Note: the PDK is modified. The flow below ran on ASAP7 with modified .lib files, in which the cells' delays, pin capacitances and power were randomly rescaled. The results are therefore not those of the original ASAP7. The other PDK files (.lef, .gds, wire RC) are unchanged.

**src/rtl/debounced_updown_counter_pkg.sv**
```systemverilog
// -----------------------------------------------------------------------------
// debounced_updown_counter_pkg
//   Shared types and helpers for the debounced up/down counter.
//   - db_state_e     : accepted (debounced) level of one button channel
//   - cnt_op_e       : resolved per-cycle action on the count register
//   - released_level : raw pin level that means "not pressed"
//   - decode_op      : resolves clr / inc / dec strobes into one action
// -----------------------------------------------------------------------------
package debounced_updown_counter_pkg;

    typedef enum logic {
        DB_RELEASED = 1'b0,
        DB_PRESSED  = 1'b1
    } db_state_e;

    typedef enum logic [1:0] {
        CNT_HOLD  = 2'd0,
        CNT_INC   = 2'd1,
        CNT_DEC   = 2'd2,
        CNT_CLEAR = 2'd3
    } cnt_op_e;

    // An active-low button idles high, an active-high button idles low.
    function automatic logic released_level(input int active_low);
        return (active_low != 0);
    endfunction

    // clr wins over the strobes; simultaneous inc and dec cancel out.
    function automatic cnt_op_e decode_op(input logic clr,
                                          input logic inc,
                                          input logic dec);
        cnt_op_e op;
        if (clr)
            op = CNT_CLEAR;
        else if (inc && !dec)
            op = CNT_INC;
        else if (dec && !inc)
            op = CNT_DEC;
        else
            op = CNT_HOLD;
        return op;
    endfunction

endpackage

```
**src/rtl/debounced_updown_counter_debounce.sv**
```systemverilog
// -----------------------------------------------------------------------------
// button_debounce
//   One button channel: 2-FF synchroniser, debounce counter and a registered
//   one-cycle strobe for each accepted press.
//
//   Ports
//     clk         in   system clock, rising edge
//     rst         in   synchronous active-high reset
//     btn_raw     in   raw asynchronous button pin
//     pressed     out  accepted (debounced) level, 1 = pressed
//     press_pulse out  1 for one cycle after the accepted level goes 0->1
//
//   A synchronised level that differs from the accepted one must persist for
//   DEBOUNCE_CYCLES consecutive cycles before it is accepted; any return to
//   the accepted level restarts the run from zero.
// -----------------------------------------------------------------------------
module button_debounce
    import debounced_updown_counter_pkg::*;
#(
    parameter int DEBOUNCE_CYCLES = 120000,
    parameter int ACTIVE_LOW      = 1
) (
    input  logic clk,
    input  logic rst,
    input  logic btn_raw,
    output logic pressed,
    output logic press_pulse
);

    localparam int   CNT_W = (DEBOUNCE_CYCLES > 1) ? $clog2(DEBOUNCE_CYCLES) : 1;
    localparam logic REL   = released_level(ACTIVE_LOW);
    localparam logic [CNT_W-1:0] CNT_LAST = CNT_W'(DEBOUNCE_CYCLES - 1);

    logic             s1_q;
    logic             s2_q;
    db_state_e        state_q;
    logic [CNT_W-1:0] cnt_q;
    logic             pulse_q;
    logic             sampled_pressed;
    logic             disagree;

    assign sampled_pressed = s2_q ^ REL;
    assign disagree        = sampled_pressed != (state_q == DB_PRESSED);

    always_ff @(posedge clk) begin
        if (rst) begin
            s1_q    <= REL;
            s2_q    <= REL;
            state_q <= DB_RELEASED;
            cnt_q   <= '0;
            pulse_q <= 1'b0;
        end else begin
            s1_q    <= btn_raw;
            s2_q    <= s1_q;
            pulse_q <= 1'b0;
            if (!disagree) begin
                cnt_q <= '0;
            end else if (cnt_q == CNT_LAST) begin
                // Accept the new level; only the release->press flip strobes.
                cnt_q   <= '0;
                state_q <= sampled_pressed ? DB_PRESSED : DB_RELEASED;
                pulse_q <= sampled_pressed;
            end else begin
                cnt_q <= cnt_q + CNT_W'(1);
            end
        end
    end

    assign pressed     = (state_q == DB_PRESSED);
    assign press_pulse = pulse_q;

endmodule

```
**src/rtl/debounced_updown_counter.sv**
```systemverilog
// -----------------------------------------------------------------------------
// debounced_updown_counter
//   Up/down counter driven by two raw buttons, each debounced in the clk
//   domain; one count step per accepted press. Wraps or saturates.
//
//   Ports
//     clk        in   system clock, rising edge
//     rst        in   synchronous active-high reset
//     clr        in   synchronous clear of the count (not debounced)
//     btn_inc    in   raw increment button
//     btn_dec    in   raw decrement button
//     count      out  current count (LEDs)
//     inc_pulse  out  one-cycle strobe per accepted increment press
//     dec_pulse  out  one-cycle strobe per accepted decrement press
//     at_max     out  count == 2^WIDTH-1
//     at_min     out  count == 0
// -----------------------------------------------------------------------------
module debounced_updown_counter
    import debounced_updown_counter_pkg::*;
#(
    parameter int WIDTH           = 4,
    parameter int DEBOUNCE_CYCLES = 120000,
    parameter int SATURATE        = 0,
    parameter int BTN_ACTIVE_LOW  = 1
) (
    input  logic             clk,
    input  logic             rst,
    input  logic             clr,
    input  logic             btn_inc,
    input  logic             btn_dec,
    output logic [WIDTH-1:0] count,
    output logic             inc_pulse,
    output logic             dec_pulse,
    output logic             at_max,
    output logic             at_min
);

    localparam logic CLAMP = (SATURATE != 0);

    logic [WIDTH-1:0] count_q;
    logic [WIDTH-1:0] count_d;
    logic             inc_level;
    logic             dec_level;
    logic             unused_levels;

    button_debounce #(
        .DEBOUNCE_CYCLES (DEBOUNCE_CYCLES),
        .ACTIVE_LOW      (BTN_ACTIVE_LOW)
    ) u_inc (
        .clk         (clk),
        .rst         (rst),
        .btn_raw     (btn_inc),
        .pressed     (inc_level),
        .press_pulse (inc_pulse)
    );

    button_debounce #(
        .DEBOUNCE_CYCLES (DEBOUNCE_CYCLES),
        .ACTIVE_LOW      (BTN_ACTIVE_LOW)
    ) u_dec (
        .clk         (clk),
        .rst         (rst),
        .btn_raw     (btn_dec),
        .pressed     (dec_level),
        .press_pulse (dec_pulse)
    );

    // Debounced levels are not needed here; only the press strobes count.
    assign unused_levels = inc_level ^ dec_level;

    assign at_max = (count_q == {WIDTH{1'b1}});
    assign at_min = (count_q == '0);

    always_comb begin
        count_d = count_q;
        unique case (decode_op(clr, inc_pulse, dec_pulse))
            CNT_CLEAR: count_d = '0;
            CNT_INC:   if (!(CLAMP && at_max)) count_d = count_q + WIDTH'(1);
            CNT_DEC:   if (!(CLAMP && at_min)) count_d = count_q - WIDTH'(1);
            default:   count_d = count_q;
        endcase
    end

    always_ff @(posedge clk) begin
        if (rst)
            count_q <= '0;
        else
            count_q <= count_d;
    end

    assign count = count_q;

endmodule

```
**config.mk**
```make
export PLATFORM = asap7
export DESIGN_NAME = debounced_updown_counter
export DESIGN_NICKNAME = d
export VERILOG_FILES = /design/src/rtl/debounced_updown_counter_pkg.sv /design/src/rtl/debounced_updown_counter_debounce.sv /design/src/rtl/debounced_updown_counter.sv
export SDC_FILE = /design/constraint.sdc
export NUM_CORES = 1
export LEC_CHECK = 0
export BUFFER_PORTS_ARGS = -buffer_cell BUFx2_ASAP7_75t_R
export CAP_MARGIN = 25
export CORE_ASPECT_RATIO = 0.7
export CORE_MARGIN = 2
export CORE_UTILIZATION = 45
export CORNER = WC
export CTS_BUF_LIST = BUFx8_ASAP7_75t_R BUFx16f_ASAP7_75t_R
export DETAILED_ROUTE_END_ITERATION = 10
export HOLD_SLACK_MARGIN = 5.0
export SETUP_SLACK_MARGIN = 2.0
export SLEW_MARGIN = 20
export SYNTH_ARGS = -nofsm -noshare
export SYNTH_HDL_FRONTEND = slang
export SYNTH_HIERARCHICAL = 1
export SYNTH_MINIMUM_KEEP_SIZE = 0
export SYNTH_SLANG_ARGS = --single-unit
export WC_NLDM_LIB_FILES = /design/modified/asap7sc7p5t_AO_RVT_SS_nldm_211120.lib /design/modified/asap7sc7p5t_INVBUF_RVT_SS_nldm_220122.lib /design/modified/asap7sc7p5t_OA_RVT_SS_nldm_211120.lib /design/modified/asap7sc7p5t_SIMPLE_RVT_SS_nldm_211120.lib /design/modified/asap7sc7p5t_SEQ_RVT_SS_nldm_220123.lib
```
**constraint.sdc**
```tcl
# times in ps, capacitances in fF
create_clock -name clk -period 501 [get_ports clk]
set_clock_uncertainty 5 [all_clocks]
set_input_delay 75.15 -clock clk [delete_from_list [all_inputs] [get_ports clk]]
set_output_delay 75.15 -clock clk [all_outputs]
set_load 3 [all_outputs]
```
**asap7_excerpts/config.mk**
```make
# From asap7/config.mk (excerpt)
# The design's config.mk overrides what is set with ?=.
export DONT_USE_CELLS          = *x1p*_ASAP7* *xp*_ASAP7*
export DONT_USE_CELLS          += SDF* ICG*
export IO_PLACER_H             ?= M4
export IO_PLACER_V             ?= M5
export PLACE_DENSITY ?= 0.60
export MIN_ROUTING_LAYER       ?= M2
export MIN_CLK_ROUTING_LAYER   ?= M4
export MAX_ROUTING_LAYER       ?= M7
```
**asap7_excerpts/tech.lef**
```lef
# From asap7/lef/asap7_tech_1x_201209.lef (excerpt)
LAYER M1
  TYPE ROUTING ;
  DIRECTION VERTICAL ;
  PITCH 0.036 ;
  WIDTH 0.018 ;
END M1
LAYER M2
  TYPE ROUTING ;
  DIRECTION HORIZONTAL ;
  WIDTH 0.018 ;
  PITCH 0.045 0.036 ;
END M2
LAYER M3
  TYPE ROUTING ;
  DIRECTION VERTICAL ;
  PITCH 0.036 ;
  WIDTH 0.018 ;
END M3
LAYER M4
  TYPE ROUTING ;
  DIRECTION HORIZONTAL ;
  PITCH 0.048 ;
  WIDTH 0.024 ;
END M4
LAYER M5
  TYPE ROUTING ;
  DIRECTION VERTICAL ;
  PITCH 0.048 ;
  WIDTH 0.024 ;
END M5
LAYER M6
  TYPE ROUTING ;
  DIRECTION HORIZONTAL ;
  PITCH 0.064 ;
  WIDTH 0.032 ;
END M6
LAYER M7
  TYPE ROUTING ;
  DIRECTION VERTICAL ;
  PITCH 0.064 ;
  WIDTH 0.032 ;
  TYPE ROUTING ;
  DIRECTION VERTICAL ;
END M7
# From asap7/lef/asap7sc7p5t_28_R_1x_220121a.lef (excerpt)
SITE asap7sc7p5t
  CLASS CORE ;
  SIZE 0.054 BY 0.270 ;
END asap7sc7p5t
```
**asap7_excerpts/setRC.tcl**
```tcl
# From asap7/setRC.tcl (excerpt)
# kohm/um and fF/um, for estimates until the routed wires are extracted.
set_layer_rc -layer M2 -resistance 4.62311E-02 -capacitance 1.84542E-01
set_layer_rc -layer M3 -resistance 3.63251E-02 -capacitance 1.53955E-01
set_layer_rc -layer M4 -resistance 2.03083E-02 -capacitance 1.89434E-01
set_layer_rc -layer M5 -resistance 1.93005E-02 -capacitance 1.71593E-01
set_layer_rc -layer M6 -resistance 1.18619E-02 -capacitance 1.76146E-01
set_layer_rc -layer M7 -resistance 1.25311E-02 -capacitance 1.47030E-01
set_wire_rc -signal -resistance 3.23151E-02 -capacitance 1.73323E-01
set_wire_rc -clock -resistance 5.13971E-02 -capacitance 1.44549E-01
```
**asap7_excerpts/modified/cells.lib**
```liberty
/* modified .lib (not the original values) */
/* Excerpt of the modified library that the flow read. Cells: for some kinds of gate, the type with
   the most instances after synthesis of run 1. It also covers part of the worst setup path after
   synthesis of run 1. Some of that path's arcs have their delay table, with only the index points
   near the path's slews and loads. The other tables are samples, cut to their first index points.
   Units and nominal conditions, the same in each file, are given once. Everything else is left out.
   */
/* /design/modified/asap7sc7p5t_AO_RVT_SS_nldm_211120.lib (modified) */
library (asap7sc7p5t_AO_RVT_SS_nldm_211120) {
  delay_model : table_lookup;
  capacitive_load_unit (1,ff);
  leakage_power_unit : "1pW";
  time_unit : "1ps";
  voltage_unit : "1V";
  input_threshold_pct_fall : 50;
  input_threshold_pct_rise : 50;
  nom_voltage : 0.63;
  output_threshold_pct_fall : 50;
  output_threshold_pct_rise : 50;
  slew_lower_threshold_pct_fall : 10;
  slew_lower_threshold_pct_rise : 10;
  slew_upper_threshold_pct_fall : 90;
  slew_upper_threshold_pct_rise : 90;
  lu_table_template (delay_template_7x7_x1) {
    variable_1 : input_net_transition;
    variable_2 : total_output_net_capacitance;
  }
  cell (AO21x1_ASAP7_75t_R) {
    area : 0.08748;
    leakage_power () {
      value : 702.051;
    }
    pin (Y) {
      direction : output;
      function : "(A1 * A2) + (B)";
      timing () {
        related_pin : "A1";
        timing_sense : positive_unate;
        timing_type : combinational;
        cell_rise (delay_template_7x7_x1) {
          index_1 ("5, 10");
          index_2 ("0.72, 1.44, 2.88");
          values ( \
            "19.379, 23.5027, 31.1002", \
            "20.3707, 24.4969, 32.0933" \
          );
        }
      }
    }
    pin (A1) {
      direction : input;
      capacitance : 0.504216;
    }
    pin (A2) {
      direction : input;
      capacitance : 0.517687;
    }
    pin (B) {
      direction : input;
      capacitance : 0.518558;
    }
  }
}
/* /design/modified/asap7sc7p5t_INVBUF_RVT_SS_nldm_220122.lib (modified) */
library (asap7sc7p5t_INVBUF_RVT_SS_nldm_211120) {
  lu_table_template (delay_template_7x7_x1) {
    variable_1 : input_net_transition;
    variable_2 : total_output_net_capacitance;
  }
  power_lut_template (power_template_7x7_x1) {
    variable_1 : input_transition_time;
    variable_2 : total_output_net_capacitance;
  }
  cell (BUFx6f_ASAP7_75t_R) {
    area : 0.1458;
    leakage_power () {
      value : 2376.24;
    }
    pin (Y) {
      direction : output;
      function : "A";
      timing () {
        related_pin : "A";
        timing_sense : positive_unate;
        timing_type : combinational;
        cell_fall (delay_template_7x7_x1) {
          index_1 ("5, 10, 20, 40");
          index_2 ("2.88, 5.76");
          values ( \
            "21.5599, 24.6713", \
            "23.2991, 26.3517", \
            "26.5035, 29.6171", \
            "32.8337, 35.9685" \
          );
        }
      }
      internal_power () {
        related_pin : "A";
        rise_power (power_template_7x7_x1) {
          index_1 ("5, 10, 20");
          index_2 ("2.88, 5.76, 11.52");
          values ( \
            "0.456352, 0.475774, 0.49393", \
            "0.451008, 0.470037, 0.488426", \
            "0.437932, 0.453684, 0.463483" \
          );
        }
      }
    }
    pin (A) {
      direction : input;
      capacitance : 0.805853;
    }
  }
  cell (INVx1_ASAP7_75t_R) {
    area : 0.04374;
    leakage_power () {
      value : 275.792;
    }
    pin (Y) {
      direction : output;
      function : "!A";
      timing () {
        related_pin : "A";
        timing_sense : negative_unate;
        timing_type : combinational;
        cell_rise (delay_template_7x7_x1) {
          index_1 ("5, 10, 20");
          index_2 ("0.72, 1.44, 2.88");
          values ( \
            "7.45202, 10.9675, 17.909", \
            "8.77913, 12.3188, 19.2683", \
            "11.4075, 15.0216, 21.9867" \
          );
        }
      }
    }
    pin (A) {
      direction : input;
      capacitance : 0.526677;
    }
  }
}
/* /design/modified/asap7sc7p5t_OA_RVT_SS_nldm_211120.lib (modified) */
library (asap7sc7p5t_OA_RVT_SS_nldm_211120) {
  lu_table_template (delay_template_7x7_x1) {
    variable_1 : input_net_transition;
    variable_2 : total_output_net_capacitance;
  }
  power_lut_template (power_template_7x7_x1) {
    variable_1 : input_transition_time;
    variable_2 : total_output_net_capacitance;
  }
  cell (OAI21x1_ASAP7_75t_R) {
    area : 0.11664;
    leakage_power () {
      value : 878.237;
    }
    pin (Y) {
      direction : output;
      function : "(!A1 * !A2) + (!B)";
      timing () {
        related_pin : "A1";
        timing_sense : negative_unate;
        timing_type : combinational;
        cell_rise (delay_template_7x7_x1) {
          index_1 ("5, 10, 20");
          index_2 ("0.72, 1.44");
          values ( \
            "8.16053, 10.6857", \
            "8.92237, 11.4355", \
            "10.5561, 13.0756" \
          );
        }
      }
      internal_power () {
        related_pin : "B";
        when : "(!A1 * A2)";
        rise_power (power_template_7x7_x1) {
          index_1 ("5, 10");
          index_2 ("0.72, 1.44");
          values ( \
            "0.25771, 0.260934", \
            "0.253129, 0.256347" \
          );
        }
      }
    }
    pin (A1) {
      direction : input;
      capacitance : 0.915134;
    }
    pin (A2) {
      direction : input;
      capacitance : 0.778187;
    }
    pin (B) {
      direction : input;
      capacitance : 1.03913;
    }
  }
}
/* /design/modified/asap7sc7p5t_SIMPLE_RVT_SS_nldm_211120.lib (modified) */
library (asap7sc7p5t_SIMPLE_RVT_SS_nldm_211120) {
  lu_table_template (delay_template_7x7_x1) {
    variable_1 : input_net_transition;
    variable_2 : total_output_net_capacitance;
  }
  cell (AND3x1_ASAP7_75t_R) {
    area : 0.08748;
    leakage_power () {
      value : 633.276;
    }
    pin (Y) {
      direction : output;
      function : "(A * B * C)";
      timing () {
        related_pin : "C";
        timing_sense : positive_unate;
        timing_type : combinational;
        cell_fall (delay_template_7x7_x1) {
          index_1 ("5, 10, 20");
          index_2 ("0.72, 1.44, 2.88");
          values ( \
            "20.9153, 24.7338, 31.6521", \
            "22.4806, 26.3059, 33.2313", \
            "25.9043, 29.724, 36.6671" \
          );
        }
      }
    }
    pin (A) {
      direction : input;
      capacitance : 0.384068;
    }
    pin (B) {
      direction : input;
      capacitance : 0.357793;
    }
    pin (C) {
      direction : input;
      capacitance : 0.35724;
    }
  }
  cell (FAx1_ASAP7_75t_R) {
    area : 0.20412;
    leakage_power () {
      value : 1005.92;
    }
    pin (CON) {
      direction : output;
      function : "(!A * !B) + (!A * !CI) + (!B * !CI)";
      timing () {
        related_pin : "A";
        timing_sense : negative_unate;
        timing_type : combinational;
        cell_rise (delay_template_7x7_x1) {
          index_1 ("5, 10, 20");
          index_2 ("0.72, 1.44, 2.88");
          values ( \
            "26.1217, 34.4783, 51.0511", \
            "27.6475, 36.0297, 52.6422", \
            "30.3428, 38.7547, 55.3516" \
          );
        }
      }
    }
    pin (SN) {
      direction : output;
      function : "(A * B * !CI) + (A * !B * CI) + (!A * B * CI) + (!A * !B * !CI)";
    }
    pin (A) {
      direction : input;
      capacitance : 1.41239;
    }
    pin (B) {
      direction : input;
      capacitance : 1.54541;
    }
    pin (CI) {
      direction : input;
      capacitance : 1.17272;
    }
  }
  cell (NAND2x1_ASAP7_75t_R) {
    area : 0.08748;
    leakage_power () {
      value : 764.925;
    }
    pin (Y) {
      direction : output;
      function : "(!A) + (!B)";
      timing () {
        related_pin : "A";
        timing_sense : negative_unate;
        timing_type : combinational;
        cell_rise (delay_template_7x7_x1) {
          index_1 ("5, 10");
          index_2 ("0.72, 1.44, 2.88");
          values ( \
            "9.96349, 13.1228, 19.3082", \
            "11.0579, 14.2443, 20.4554" \
          );
        }
      }
    }
    pin (A) {
      direction : input;
      capacitance : 0.860156;
    }
    pin (B) {
      direction : input;
      capacitance : 0.859733;
    }
  }
  cell (NOR3x1_ASAP7_75t_R) {
    area : 0.16038;
    leakage_power () {
      value : 684.168;
    }
    pin (Y) {
      direction : output;
      function : "(!A * !B * !C)";
      timing () {
        related_pin : "A";
        timing_sense : negative_unate;
        timing_type : combinational;
        cell_rise (delay_template_7x7_x1) {
          index_1 ("5, 10");
          index_2 ("0.72, 1.44");
          values ( \
            "11.8119, 15.9049", \
            "12.7177, 16.8551" \
          );
        }
      }
    }
    pin (A) {
      direction : input;
      capacitance : 0.865655;
    }
    pin (B) {
      direction : input;
      capacitance : 0.839125;
    }
    pin (C) {
      direction : input;
      capacitance : 0.807541;
    }
  }
  cell (OR2x2_ASAP7_75t_R) {
    area : 0.08748;
    pin (Y) {
      direction : output;
      function : "(A) + (B)";
      timing () {
        related_pin : "B";
        timing_sense : positive_unate;
        timing_type : combinational;
        cell_fall (delay_template_7x7_x1) {
          index_1 ("10, 20, 40");
          index_2 ("1.44, 2.88");
          values ( \
            "32.0148, 36.6624", \
            "34.5275, 39.186", \
            "40.0822, 44.7039" \
          );
        }
      }
    }
    pin (A) {
      direction : input;
      capacitance : 0.487225;
    }
    pin (B) {
      direction : input;
      capacitance : 0.501426;
    }
  }
  cell (OR3x1_ASAP7_75t_R) {
    area : 0.08748;
    leakage_power () {
      value : 913.322;
    }
    pin (Y) {
      direction : output;
      function : "(A) + (B) + (C)";
    }
    pin (A) {
      direction : input;
      capacitance : 0.565654;
    }
    pin (B) {
      direction : input;
      capacitance : 0.52623;
    }
    pin (C) {
      direction : input;
      capacitance : 0.526767;
    }
  }
  cell (OR4x2_ASAP7_75t_R) {
    area : 0.11664;
    pin (Y) {
      direction : output;
      function : "(A) + (B) + (C) + (D)";
      timing () {
        related_pin : "B";
        timing_sense : positive_unate;
        timing_type : combinational;
        cell_fall (delay_template_7x7_x1) {
          index_1 ("5, 10, 20, 40");
          index_2 ("2.88, 5.76, 11.52");
          values ( \
            "66.3906, 76.5246, 92.7754", \
            "67.237, 77.3935, 93.6939", \
            "68.8472, 79.0228, 95.3226", \
            "72.3452, 82.4986, 98.79" \
          );
        }
      }
    }
    pin (A) {
      direction : input;
      capacitance : 0.568977;
    }
    pin (B) {
      direction : input;
      capacitance : 0.523001;
    }
    pin (C) {
      direction : input;
      capacitance : 0.520558;
    }
    pin (D) {
      direction : input;
      capacitance : 0.538984;
    }
  }
  cell (OR5x1_ASAP7_75t_R) {
    area : 0.11664;
    pin (Y) {
      direction : output;
      function : "(A) + (B) + (C) + (D) + (E)";
      timing () {
        related_pin : "D";
        timing_sense : positive_unate;
        timing_type : combinational;
        cell_fall (delay_template_7x7_x1) {
          index_1 ("20, 40");
          index_2 ("0.72, 1.44");
          values ( \
            "64.633, 70.9389", \
            "67.5627, 73.8634" \
          );
        }
      }
    }
    pin (A) {
      direction : input;
      capacitance : 0.49755;
    }
    pin (B) {
      direction : input;
      capacitance : 0.447781;
    }
    pin (C) {
      direction : input;
      capacitance : 0.44619;
    }
    pin (D) {
      direction : input;
      capacitance : 0.447508;
    }
    pin (E) {
      direction : input;
      capacitance : 0.48582;
    }
  }
  cell (XOR2x2_ASAP7_75t_R) {
    area : 0.16038;
    leakage_power () {
      value : 1217.87;
    }
    pin (Y) {
      direction : output;
      function : "(A * !B) + (!A * B)";
      timing () {
        related_pin : "A";
        timing_sense : positive_unate;
        timing_type : combinational;
        when : "!B";
        cell_rise (delay_template_7x7_x1) {
          index_1 ("5, 10");
          index_2 ("1.44, 2.88");
          values ( \
            "26.8892, 31.8592", \
            "28.0748, 33.0342" \
          );
        }
      }
    }
    pin (A) {
      direction : input;
      capacitance : 0.889618;
    }
    pin (B) {
      direction : input;
      capacitance : 0.946214;
    }
  }
}
/* /design/modified/asap7sc7p5t_SEQ_RVT_SS_nldm_220123.lib (modified) */
library (asap7sc7p5t_SEQ_RVT_SS_nldm_220123) {
  lu_table_template (delay_template_7x7) {
    variable_1 : input_net_transition;
    variable_2 : total_output_net_capacitance;
  }
  power_lut_template (passive_power_template_7x1) {
    variable_1 : input_transition_time;
  }
  cell (DFFHQNx1_ASAP7_75t_R) {
    area : 0.2916;
    leakage_power () {
      value : 1605.6;
    }
    pin (QN) {
      direction : output;
      function : "IQN";
      timing () {
        related_pin : "CLK";
        timing_sense : non_unate;
        timing_type : rising_edge;
        cell_fall (delay_template_7x7) {
          index_1 ("5, 10");
          index_2 ("1.44, 2.88, 5.76");
          values ( \
            "55.6211, 65.0372, 78.7457", \
            "56.9233, 66.3488, 80.0611" \
          );
        }
      }
    }
    pin (CLK) {
      direction : input;
      capacitance : 0.41984;
      internal_power () {
        when : "(!D * !QN)";
        fall_power (passive_power_template_7x1) {
          index_1 ("5, 10, 20");
          values ( \
            "0.586693, 0.583959, 0.578633" \
          );
        }
      }
    }
    pin (D) {
      direction : input;
      capacitance : 0.493242;
    }
    ff (IQN,IQNN) {
      clocked_on : "CLK";
      next_state : "!D";
    }
  }
}
```
# results with the modified .lib
Word level (Yosys, flattened, before mapping)
Cells that the tools add are included.
W data, S select, Z words.
{"block": "totals", "in_bits": 5, "word_cells": 47, "ff_bits": 46}
{"block": "op_classes", "muxes": 6, "eq_ne": 8, "reduce_logical": 12, "n_bitwise": 6, "add_sub_neg": 4}
{"op": "$add A17 B1 Y17 const B", "n": 2}
{"op": "$eq A17 B17 Y1 const B", "n": 2}
{"op": "$pmux W4 S3", "n": 1}
{"op": "$reduce_or A3 Y1", "n": 4}
{"op": "$mux W2", "n": 3}
{"op": "$not A1 Y1", "n": 6}
{"op": "$add A4 B1 Y4 const B", "n": 1}
{"op": "$eq A2 B2 Y1 const B", "n": 2}
{"op": "$eq A4 B4 Y1 const B", "n": 1}
{"op": "$logic_not A4 Y1", "n": 1}
{"op": "$reduce_and A2 Y1", "n": 2}
{"op": "$sub A4 B1 Y4 const B", "n": 1}
{"op": "$reduce_bool A3 Y1", "n": 1}
{"op": "$eq A2 B1 Y1 const B", "n": 1}
{"op": "$logic_and A1 B1 Y1", "n": 2}
{"op": "$logic_not A1 Y1", "n": 2}
{"op": "$mux W1", "n": 2}
{"op": "$ne A1 B1 Y1", "n": 2}

Longest topological paths before layout
Gate-level depths: netlist of run 1.
{"block": "logic_depth", "word_depth": 7, "mapped_depth": 8, "mapped_depth_nobuf": 8}

Hierarchy
The synthesis of run 1 kept the hierarchy.
{"mod": "button_debounce", "instances": 2, "area_each_um2": 16.373, "cells_each": 120}
{"mod": "debounced_updown_counter", "instances": 1, "area_each_um2": 4.316, "cells_each": 38}

Least setup slack after synthesis of run 1
OpenSTA, ideal clock, no wires.
{"block": "synth_timing", "kind": "reg2reg", "startpoint": "register u_dec.cnt_q[3]", "endpoint": "register u_dec.cnt_q[0]", "stages_incl_launch_ff": 8, "arrival_ps": 337.3, "path_buffers": 3, "slack_ps": 153.1, "t_required_ps": 490.5, "period_less_slack_ps": 347.9, "cell_sequence": "DFFHQNx1 -> OR5x1 -> BUFx6f -> OR2x2 -> OR4x2 -> BUFx6f -> AND3x1 -> BUFx6f"}
{"block": "synth_via", "elab_chain_len": 2}
{"item": "start, declared", "line_no": "debounced_updown_counter_debounce.sv:37", "source": "logic [CNT_W-1:0] cnt_q;"}
{"item": "start signal, assigned", "line_no": "debounced_updown_counter_debounce.sv:64", "source": "cnt_q <= cnt_q + CNT_W'(1);"}
{"item": "$eq A17 B17 Y1", "line_no": "debounced_updown_counter_debounce.sv:58", "source": "end else if (cnt_q == CNT_LAST) begin"}
{"item": "$reduce_or A3 Y1 (no source line)"}
Every way passes these cells.
A chain may end at the register's enable or synchronous reset.

Final worst setup path of run 1
{"block": "layout_timing", "startpoint": "register u_dec.cnt_q[3]", "endpoint": "register u_dec.cnt_q[2]"}
Same word-level chain as after synthesis.

Use of the excerpt's cells after synthesis of run 1
{"cell_type": "DFFHQNx1", "n": 46, "area_um2": 13.414}
{"cell_type": "INVx1", "n": 26, "area_um2": 1.137}
{"cell_type": "BUFx6f", "n": 23, "area_um2": 3.353}
{"cell_type": "OR3x1", "n": 18, "area_um2": 1.575}
{"cell_type": "OAI21x1", "n": 17, "area_um2": 1.983}
{"cell_type": "NAND2x1", "n": 17, "area_um2": 1.487}
{"cell_type": "AND3x1", "n": 14, "area_um2": 1.225}
{"cell_type": "OR2x2", "n": 10, "area_um2": 0.875}
{"cell_type": "XOR2x2", "n": 7, "area_um2": 1.123}
{"cell_type": "NOR3x1", "n": 6, "area_um2": 0.962}
{"cell_type": "OR4x2", "n": 6, "area_um2": 0.700}
{"cell_type": "OR5x1", "n": 4, "area_um2": 0.467}
{"cell_type": "AO21x1", "n": 3, "area_um2": 0.262}
{"cell_type": "FAx1", "n": 1, "area_um2": 0.204}
{"cell_type": "other types (13)", "n": 80, "area_um2": 8.296}
{"cell_type": "all cells", "n": 278, "area_um2": 37.062}

Slew, load and delay along the worst setup path after synthesis of run 1
OpenSTA, ideal clock, no wires.
{"block": "synth_launch", "kind": "reg2reg", "launch_clock_arrival_ps": 0.0}
{"cell_type": "DFFHQNx1", "pins": "CLK to QN", "edges": "rise to fall", "input_slew_ps": 0.0, "load_cap_fF": 2.24, "arc_delay_ps": 59.6, "t_out_ps": 59.6}
{"cell_type": "OR5x1", "pins": "D to Y", "edges": "fall to fall", "input_slew_ps": 34.8, "load_cap_fF": 0.80, "arc_delay_ps": 67.6, "t_out_ps": 127.1}
{"cell_type": "BUFx6f", "pins": "A to Y", "edges": "fall to fall", "input_slew_ps": 24.1, "load_cap_fF": 5.05, "arc_delay_ps": 30.1, "t_out_ps": 157.3}
{"cell_type": "OR2x2", "pins": "B to Y", "edges": "fall to fall", "input_slew_ps": 14.7, "load_cap_fF": 1.73, "arc_delay_ps": 34.1, "t_out_ps": 191.4}
{"cell_type": "OR4x2", "pins": "B to Y", "edges": "fall to fall", "input_slew_ps": 17.0, "load_cap_fF": 2.90, "arc_delay_ps": 68.4, "t_out_ps": 259.9}
{"cell_type": "BUFx6f", "pins": "A to Y", "edges": "fall to fall", "input_slew_ps": 32.2, "load_cap_fF": 4.00, "arc_delay_ps": 31.6, "t_out_ps": 291.4}
{"cell_type": "AND3x1", "pins": "C to Y", "edges": "fall to fall", "input_slew_ps": 13.4, "load_cap_fF": 0.80, "arc_delay_ps": 24.1, "t_out_ps": 315.5}
{"cell_type": "BUFx6f", "pins": "A to Y", "edges": "fall to fall", "input_slew_ps": 13.2, "load_cap_fF": 0.49, "arc_delay_ps": 21.8, "t_out_ps": 337.3}
{"block": "synth_capture", "arrival_ps": 337.3, "t_required_ps": 490.5, "slack_ps": 153.1}

# results with the modified .lib
==> impl_metrics.json, run 1 <==
{
  "ctsHoldBuffers": 0,
  "crit_path_end_kind": "flop",
  "place_area_um2": 34.4,
  "cp-start-kind": "flop",
  "power_density_mw_per_mm2": 5530,
  "finalSetupTns_ps": 0,
  "hp-class": "flop to flop",
  "synth.avg_cell_area_um2": 0.133,
  "grt_use_total": 0.0367,
  "syn_to_final_growth_pct": -2.83,
  "r2r_cells": 4,
  "gr-total-overflow": 0,
  "ys_ff_latch": 46,
  "drv_slew": 0,
  "drt_wl_total_um": 497,
  "total_power_mw": 0.199,
  "synthArstFlopShare": 0,
  "m3_length_um": 200,
  "yosysMostFrequentCell": "DFFHQNx1",
  "syn-num-nets": 284,
  "drc": 0,
  "worstPathArrival_ps": 406,
  "ios": 13,
  "wl_m4_um": 30,
  "m2_length_um": 257,
  "cp.required_ps": 555,
  "status": "completed",
  "htreeDepth": 2,
  "setup_slack_ps": 150,
  "post_cts_resized": 0,
  "core_um2": 78.3,
  "cts_tree": "built",
  "grt_pass1_vias": 1894,
  "synthFlopType": "DFFHQNx1",
  "synth.yosys.seq_area_share": 0.362,
  "rows": 27,
  "yosys_warnings": 34,
  "drt_pre_antenna_iters": 4,
  "drt_iter0_drc": 49,
  "synth_cells": 278,
  "clkLatencyLatePin_ps": 62,
  "drive_gt1_frac": 0.306,
  "fmaxAchievable_ghz": 2.85,
  "worstPathMaxFanout": 16,
  "layout.nets": 257,
  "diodes": 0,
  "holdPathStages": 1,
  "yosys.area.top_type": "DFFHQNx1",
  "numClockSinks": 46,
  "wl_per_cell_um": 1.62,
  "synthTopCellsByCount": "DFFHQNx1, INVx1, BUFx6f",
  "vdd_ir_drop_max_v": 0.00235,
  "grt_max_degree": 18,
  "cts_made_buffers": 5,
  "synth_cell_types": 27,
  "cap_violations": 0,
  "period_minus_slack_ps": 351,
  "relSlewSlack": 0.741,
  "cts-root-buf": "BUFx8",
  "leakagePower_nw": 225,
  "fillers": 378,
  "cts_setup_buffers": 0,
  "hold_viol_final": 0,
  "path_clk_slew_ps": 24,
  "post-route-cell-area_um2": 36.0,
  "vias": 2046,
  "syn_area_um2": 37.1,
  "clockBufferDepth": 2,
  "setup.worst_path.class": "flop to flop",
  "finalCritPeriodShare": 0.701,
  "gp_congestion": 0.555,
  "yosys-top-cells-area": "DFFHQNx1, BUFx6f, OAI21x1, OR3x1, BUFx2",
  "finalSetupViolCount": 0,
  "worst_pin_slew_ps": 83.0,
  "dp_hpwl_um": 361,
  "grt_setup_unrepaired": "no",
  "die_area_um2": 172,
  "synth.top_cell.area_share": 0.362,
  "via_per_inst": 6.69,
  "port_buffers": 12,
  "dieWidth_um": 14.8,
  "die_h_um": 11.6,
  "grt_pass1_wl_um": 866,
  "start_util": 0.473,
  "post-place-ws_ps": 151,
  "ant_nets": 0
}
[metrics by stage]
| stage | util | instances | hold slack, ps |
|---|---|---|---|
| floorplan | - | 278 | 40.5 |
| global placement | 0.439 | 298 | 41.0 |
| detailed placement | 0.439 | 298 | 41.7 |
| CTS | 0.460 | 306 | 41.7 |
| global route | 0.460 | 306 | 42.3 |
| finish | 0.460 | 306 | 41.2 |
[cell usage in the layout (no fill, tap or decap), drive strengths merged]
cell type,synthesis,layout
XOR2,7,7
OR5,8,8
OR2,10,10
FA,1,1
XNOR2,6,6
AND2,5,5
AND4,21,21
BUF,46,19
DFFHQN,46,46
OAI21,17,17
AO31,2,2
OR3,21,21
NAND2,17,17
AND3,14,14
NOR2,5,5
OA21,1,1
OR4,15,15
NOR3,6,6
AO21,3,3
INV,27,28
[critical path, cell delays in order (launching register included)]
cell and delay, ps:
DFFHQNx1 67, OR5x1 100, OR2x2 49, OR4x2 87, AND4x2 40
[layout make-up]
cell class                 instances  area (um^2)  share of cell area
tap                               54         1.57              0.0437
clock inverter                     1        0.102             0.00283
sequential                        46         13.4               0.372
timing repair buffer              12        0.875              0.0243
clock buffer                       7         1.52              0.0421
multi-input combinational        159         17.3               0.481
inverter                          27         1.20              0.0332
[cells by family after synthesis]
kind of cell    synth area share
simple gates               0.330
buf+inv                    0.170
flops                      0.362
compound gates            0.0759
xor+xnor                  0.0563
fa+ha+maj                0.00551
[routing by layer]
metal	track usage	share of wire
M2	0.0990	0.52
M3	0.0576	0.40
M4	0.0145	0.060
M5	0.00867	0.016
M6	0	0
M7	0	0
[where the power goes]
| group | leakage (nW) | switching, mW | total, mW | internal, mW |
|---|---|---|---|---|
| registers | 60.4 | 0.000363 | 0.112 | 0.112 |
| clock network | 13.6 | 0.0275 | 0.0843 | 0.0568 |
| logic | 151 | 0.00131 | 0.00263 | 0.00117 |
| total | 225 | 0.0291 | 0.199 | 0.170 |
[registers in the layout, indices dropped and copies added, names as in the netlist]
| register | count |
|---|---|
| u_inc/s1_q | 1 |
| u_inc/cnt_q | 17 |
| u_dec/press_pulse | 1 |
| u_inc/press_pulse | 1 |
| u_inc/pressed | 1 |
| u_dec/s1_q | 1 |
| u_dec/pressed | 1 |
| u_dec/s2_q | 1 |
| u_dec/cnt_q | 17 |
| count | 4 |
| u_inc/s2_q | 1 |
[worst paths after layout]
kind | startpoint | endpoint | slack, ps
worst min register to register | u_dec/s1_q$_SDFF_PP1_ | u_dec/s2_q$_SDFF_PP1_ | 41
worst max register to register | u_dec/cnt_q[3]$_SDFF_PP0_ | u_dec/cnt_q[2]$_SDFF_PP0_ | 150
worst max-delay path | u_dec/cnt_q[3]$_SDFF_PP0_ | u_dec/cnt_q[2]$_SDFF_PP0_ | 150
worst min-delay path | u_dec/s1_q$_SDFF_PP1_ | u_dec/s2_q$_SDFF_PP1_ | 41
Note: power is estimated with default switching activity, not from simulation.
==> inputs of run 2 (changes only) <==
Settings changed: PLACE_DENSITY set to 0.66.
Clock period 501 ps to 300 ps, I/O delays scaled along.
# results with the modified .lib
==> impl_metrics.json, run 2 (same netlist as run 1, synthesis figures left out) <==
{
  "status": "finished, violations left",
  "violations": "negative setup slack",
  "pwr-share-comb": 0.019,
  "clockBufferDepth": 2,
  "finalSetupViolCount": 31,
  "rows": 27,
  "final_cell_mix": "DFFHQNx1, BUFx6f, INVx1",
  "timing.rr.end": "u_inc/cnt_q[11]$_SDFF_PP0_",
  "drt_pre_antenna_iters": 2,
  "power_frac_seq": 0.636,
  "startpoint": "u_inc/cnt_q[0]$_SDFF_PP0_",
  "cp_num_buf_inv": 1,
  "worstPathArrival_ps": 372,
  "m2_usage": 0.108,
  "period_minus_slack_ps": 331,
  "drc": 0,
  "busiest_layer": "M2",
  "wl_per_cell_um": 1.68,
  "cap_violations": 0,
  "start_util": 0.473,
  "holdPathStages": 2,
  "diodes": 0,
  "cp-endpoint": "u_inc/cnt_q[11]$_SDFF_PP0_",
  "syn_to_final_growth_pct": 10.5,
  "drv_slew": 0,
  "fin_util": 0.523,
  "cts_made_buffers": 5,
  "drt_iter0_drc": 61,
  "netSwitchingFraction": 0.165,
  "port_buffers": 12,
  "gr-total-overflow": 0,
  "via_per_inst": 6.60,
  "fmaxAchievable_ghz": 3.02,
  "numClockSinks": 46,
  "crit_cells": 5,
  "ctsHoldBuffers": 0,
  "worst_pin_slew_ps": 75.0,
  "clockPowerShare": 0.345,
  "crit_family": "simple AND/OR/NAND/NOR gates",
  "vdd_ir_drop_max_v": 0.00372,
  "ios": 13,
  "layout.nets": 295,
  "cts_tree": "built",
  "die_area_um2": 172,
  "relSlewSlack": 0.766,
  "dp_hpwl_um": 414,
  "r2r_cells": 5,
  "drt_wl_total_um": 577,
  "netSwitchingPower_mw": 0.0486,
  "hp-class": "primary input to flop",
  "m4_usage": 0.0149,
  "crit_chain": "OR5x1, BUFx6f, OR4x2, XNOR2x2, AND3x1",
  "fillers": 399,
  "final_common_cell": "DFFHQNx1",
  "setup_slack_ps": -31.1,
  "vias": 2271,
  "slowest_delay_ps": 79,
  "grt_setup_unrepaired": "yes",
  "cp.required_ps": 341,
  "grt_use_total": 0.0408,
  "crit_slowest_cell": "OR5x1",
  "r2r-start": "u_inc/cnt_q[0]$_SDFF_PP0_",
  "setup.worst_path.class": "flop to flop",
  "cp-start-kind": "flop",
  "internal_power_mw": 0.246,
  "grt_pass1_vias": 2088,
  "power_density_mw_per_mm2": 7200,
  "hold_viol_final": 0,
  "dieWidth_um": 14.8,
  "grt_max_degree": 18,
  "finalCritPeriodShare": 1.10,
  "drive_gt1_frac": 0.403,
  "gp_congestion": 0.560,
  "leakagePower_nw": 290,
  "worstPathMaxFanout": 3,
  "cts-root-buf": "BUFx8",
  "path_clk_slew_ps": 24,
  "rrSetupSlack_ps": -31,
  "die_h_um": 11.6,
  "htreeDepth": 2,
  "grtUsagem3": 0.0684,
  "ant_nets": 0,
  "core_um2": 78.3,
  "crit_path_end_kind": "flop",
  "clkLatencyLatePin_ps": 61,
  "total_power_mw": 0.295,
  "grt_pass1_wl_um": 951
}
-- run 2: worst min path at each step --
stage / slack [ps] / from / to
after floorplan: 41 / u_dec/s1_q$_SDFF_PP1_ / u_dec/s2_q$_SDFF_PP1_
after global placement: 41 / u_inc/s1_q$_SDFF_PP1_ / u_inc/s2_q$_SDFF_PP1_
after detailed placement: 41 / u_inc/s1_q$_SDFF_PP1_ / u_inc/s2_q$_SDFF_PP1_
after CTS: 13 / btn_inc / u_inc/s1_q$_SDFF_PP1_
after global routing: 12 / btn_inc / u_inc/s1_q$_SDFF_PP1_
final: 14 / btn_dec / u_dec/s1_q$_SDFF_PP1_
-- run 2: metal layers --
| metal | vias to the layer above | wire length, um |
|---|---|---|
| M7 | - | 0 |
| M6 | 0 | 0 |
| M5 | 0 | 4 |
| M4 | 4 | 44 |
| M3 | 84 | 233 |
| M2 | 1235 | 295 |
| M1 | 948 | - |
-- run 2: final cells by class --
type / instances / area [um^2] / area share
clock inverter: 3 / 0.219 / 0.00534
timing repair buffer: 48 / 6.07 / 0.148
multi-input combinational: 161 / 17.6 / 0.429
sequential: 46 / 13.4 / 0.328
inverter: 27 / 1.22 / 0.0299
clock buffer: 5 / 0.875 / 0.0214
tap: 54 / 1.57 / 0.0385
-- run 2: timing repair --
item                                    in CTS  in global routing
gates cloned                                 2                  1
gates resized for setup                      2                  1
pin swaps                                   16                  8
endpoints found under the setup margin      34                 34
setup buffers                                2                  4
-- run 2: through the flow --
step           TNS (ps)  setup slack (ps)  area (um^2)  std cells  hold slack, ps
5_1_grt            -770             -38.0         40.9        344            11.7
2_1_floorplan     -1280             -47.8         37.1        278            40.5
4_1_cts            -450             -28.8         40.4        340            12.6
6_report           -553             -31.1         40.9        344            13.6
3_3_place_gp       -787             -33.1         38.8        328            41.0
3_5_place_dp       -775             -35.6         38.8        328            40.9
-- run 2: power groups by stage --
stage,Clock [mW],Combinational (mW),Sequential [mW]
final,0.102,0.00554,0.187
after global routing,0.109,0.00581,0.187
after CTS,0.104,0.00508,0.187
after detailed placement,0,0.00502,0.194
after global placement,0,0.00496,0.194
after floorplan,0,0.00348,0.194
==> inputs of run 3 (changes only) <==
Settings changed: SETUP_SLACK_MARGIN 2.0 to 20.0, SKIP_CTS_REPAIR_TIMING set to 1.
# results with the modified .lib
==> impl_metrics.json, run 3 (same netlist as run 1, synthesis figures left out) <==
{
  "status": "finished, violations left",
  "violations": "negative setup slack",
  "post-place-ws_ps": -26.8,
  "worst_pin_slew_ps": 74.0,
  "htreeDepth": 2,
  "cp-endpoint": "u_inc/cnt_q[11]$_SDFF_PP0_",
  "cp-start-kind": "flop",
  "core_um2": 78.3,
  "die_h_um": 11.6,
  "die_area_um2": 172,
  "fmaxAchievable_ghz": 3.13,
  "clkLatencyLatePin_ps": 61,
  "grt_setup_unrepaired": "yes",
  "setup.worst_path.class": "flop to flop",
  "layout.nets": 292,
  "power_density_mw_per_mm2": 7150,
  "gp_congestion": 0.561,
  "vdd_ir_drop_max_v": 0.00368,
  "syn_to_final_growth_pct": 9.48,
  "clockBufferDepth": 2,
  "cap_violations": 0,
  "cts_tree": "built",
  "grt_pass1_vias": 1991,
  "worstPathMaxFanout": 9,
  "post-route-cell-area_um2": 40.6,
  "crit_family": "simple AND/OR/NAND/NOR gates",
  "port_buffers": 12,
  "ios": 13,
  "cp.required_ps": 342,
  "place_area_um2": 38.7,
  "worstPathArrival_ps": 362,
  "drt_iter0_drc": 66,
  "vias": 2272,
  "rows": 27,
  "grt_use_total": 0.0383,
  "hp-class": "primary input to flop",
  "drv_slew": 0,
  "drc": 0,
  "r2r-start": "u_inc/cnt_q[4]$_SDFF_PP0_",
  "ant_nets": 0,
  "rrSetupSlack_ps": -20,
  "dieWidth_um": 14.8,
  "r2r_cells": 5,
  "crit_path_end_kind": "flop",
  "crit_chain": "OR5x1, BUFx6f, OR4x2, XNOR2x2, AND3x1",
  "drt_wl_total_um": 558,
  "crit_cells": 5,
  "path_clk_slew_ps": 22,
  "numClockSinks": 46,
  "via_per_inst": 6.66,
  "diodes": 0,
  "setup_slack_ps": -19.6,
  "finalSetupTns_ps": -493,
  "finalSetupViolCount": 34,
  "hold_viol_final": 0,
  "leakagePower_nw": 287,
  "dp_hpwl_um": 398,
  "final_cell_mix": "DFFHQNx1, BUFx6f, INVx1",
  "fillers": 411,
  "drive_gt1_frac": 0.394,
  "drt_pre_antenna_iters": 2,
  "finalCritPeriodShare": 1.07,
  "cts_made_buffers": 5,
  "cp_num_buf_inv": 1,
  "timing.rr.end": "u_inc/cnt_q[11]$_SDFF_PP0_",
  "period_minus_slack_ps": 320,
  "start_util": 0.473,
  "wl_per_cell_um": 1.64,
  "relSlewSlack": 0.769,
  "slowest_delay_ps": 69,
  "final_common_cell": "DFFHQNx1",
  "grt_max_degree": 18,
  "crit_slowest_cell": "OR4x2",
  "cts-root-buf": "BUFx8",
  "total_power_mw": 0.290,
  "gr-total-overflow": 0,
  "grt_pass1_wl_um": 893,
  "startpoint": "u_inc/cnt_q[4]$_SDFF_PP0_"
}
## run 3: worst min-delay path by stage
stage,from,end,cells after the start
2_1_floorplan,u_dec/s1_q$_SDFF_PP1_,u_dec/s2_q$_SDFF_PP1_,1
3_3_place_gp,u_dec/s1_q$_SDFF_PP1_,u_dec/s2_q$_SDFF_PP1_,1
3_5_place_dp,u_dec/s1_q$_SDFF_PP1_,u_dec/s2_q$_SDFF_PP1_,1
4_1_cts,btn_dec,u_dec/s1_q$_SDFF_PP1_,2
5_1_grt,btn_inc,u_inc/s1_q$_SDFF_PP1_,2
6_report,btn_inc,u_inc/s1_q$_SDFF_PP1_,2
## run 3: report_power, final
group | switching [mW] | internal [mW] | leakage (nW)
combinational | 0.00239 | 0.00242 | 219
clock | 0.0430 | 0.0548 | 7.76
sequential | 0.000424 | 0.187 | 60.4
total | 0.0458 | 0.244 | 287
## run 3: per-layer routing
| layer | vias to the layer above | track usage | wire length, um |
|---|---|---|---|
| M1 | 942 | - | - |
| M2 | 1226 | 0.105 | 283 |
| M3 | 96 | 0.0579 | 221 |
| M4 | 8 | 0.0167 | 46 |
| M5 | 0 | 0.00820 | 5 |
| M6 | 0 | 0 | 0 |
| M7 | - | 0 | 0 |
## run 3: per-stage QoR
step | hold WS, ps | util | cells
floorplan | 40.5 | - | 278
global placement | 40.7 | 0.493 | 327
detailed placement | 40.9 | 0.493 | 327
CTS | 13.8 | 0.507 | 335
global route | 11.9 | 0.518 | 341
finish | 14.8 | 0.518 | 341
## run 3: final cells by class
type                    count  area [um^2]  area share
clock buffers               5        0.875      0.0216
flip-flops and latches     46         13.4       0.331
inverters                  27         1.24      0.0305
clock inverters             3        0.175     0.00431
repair buffers             45         5.69       0.140
multi-input cells         161         17.6       0.434
well taps                  54         1.57      0.0388
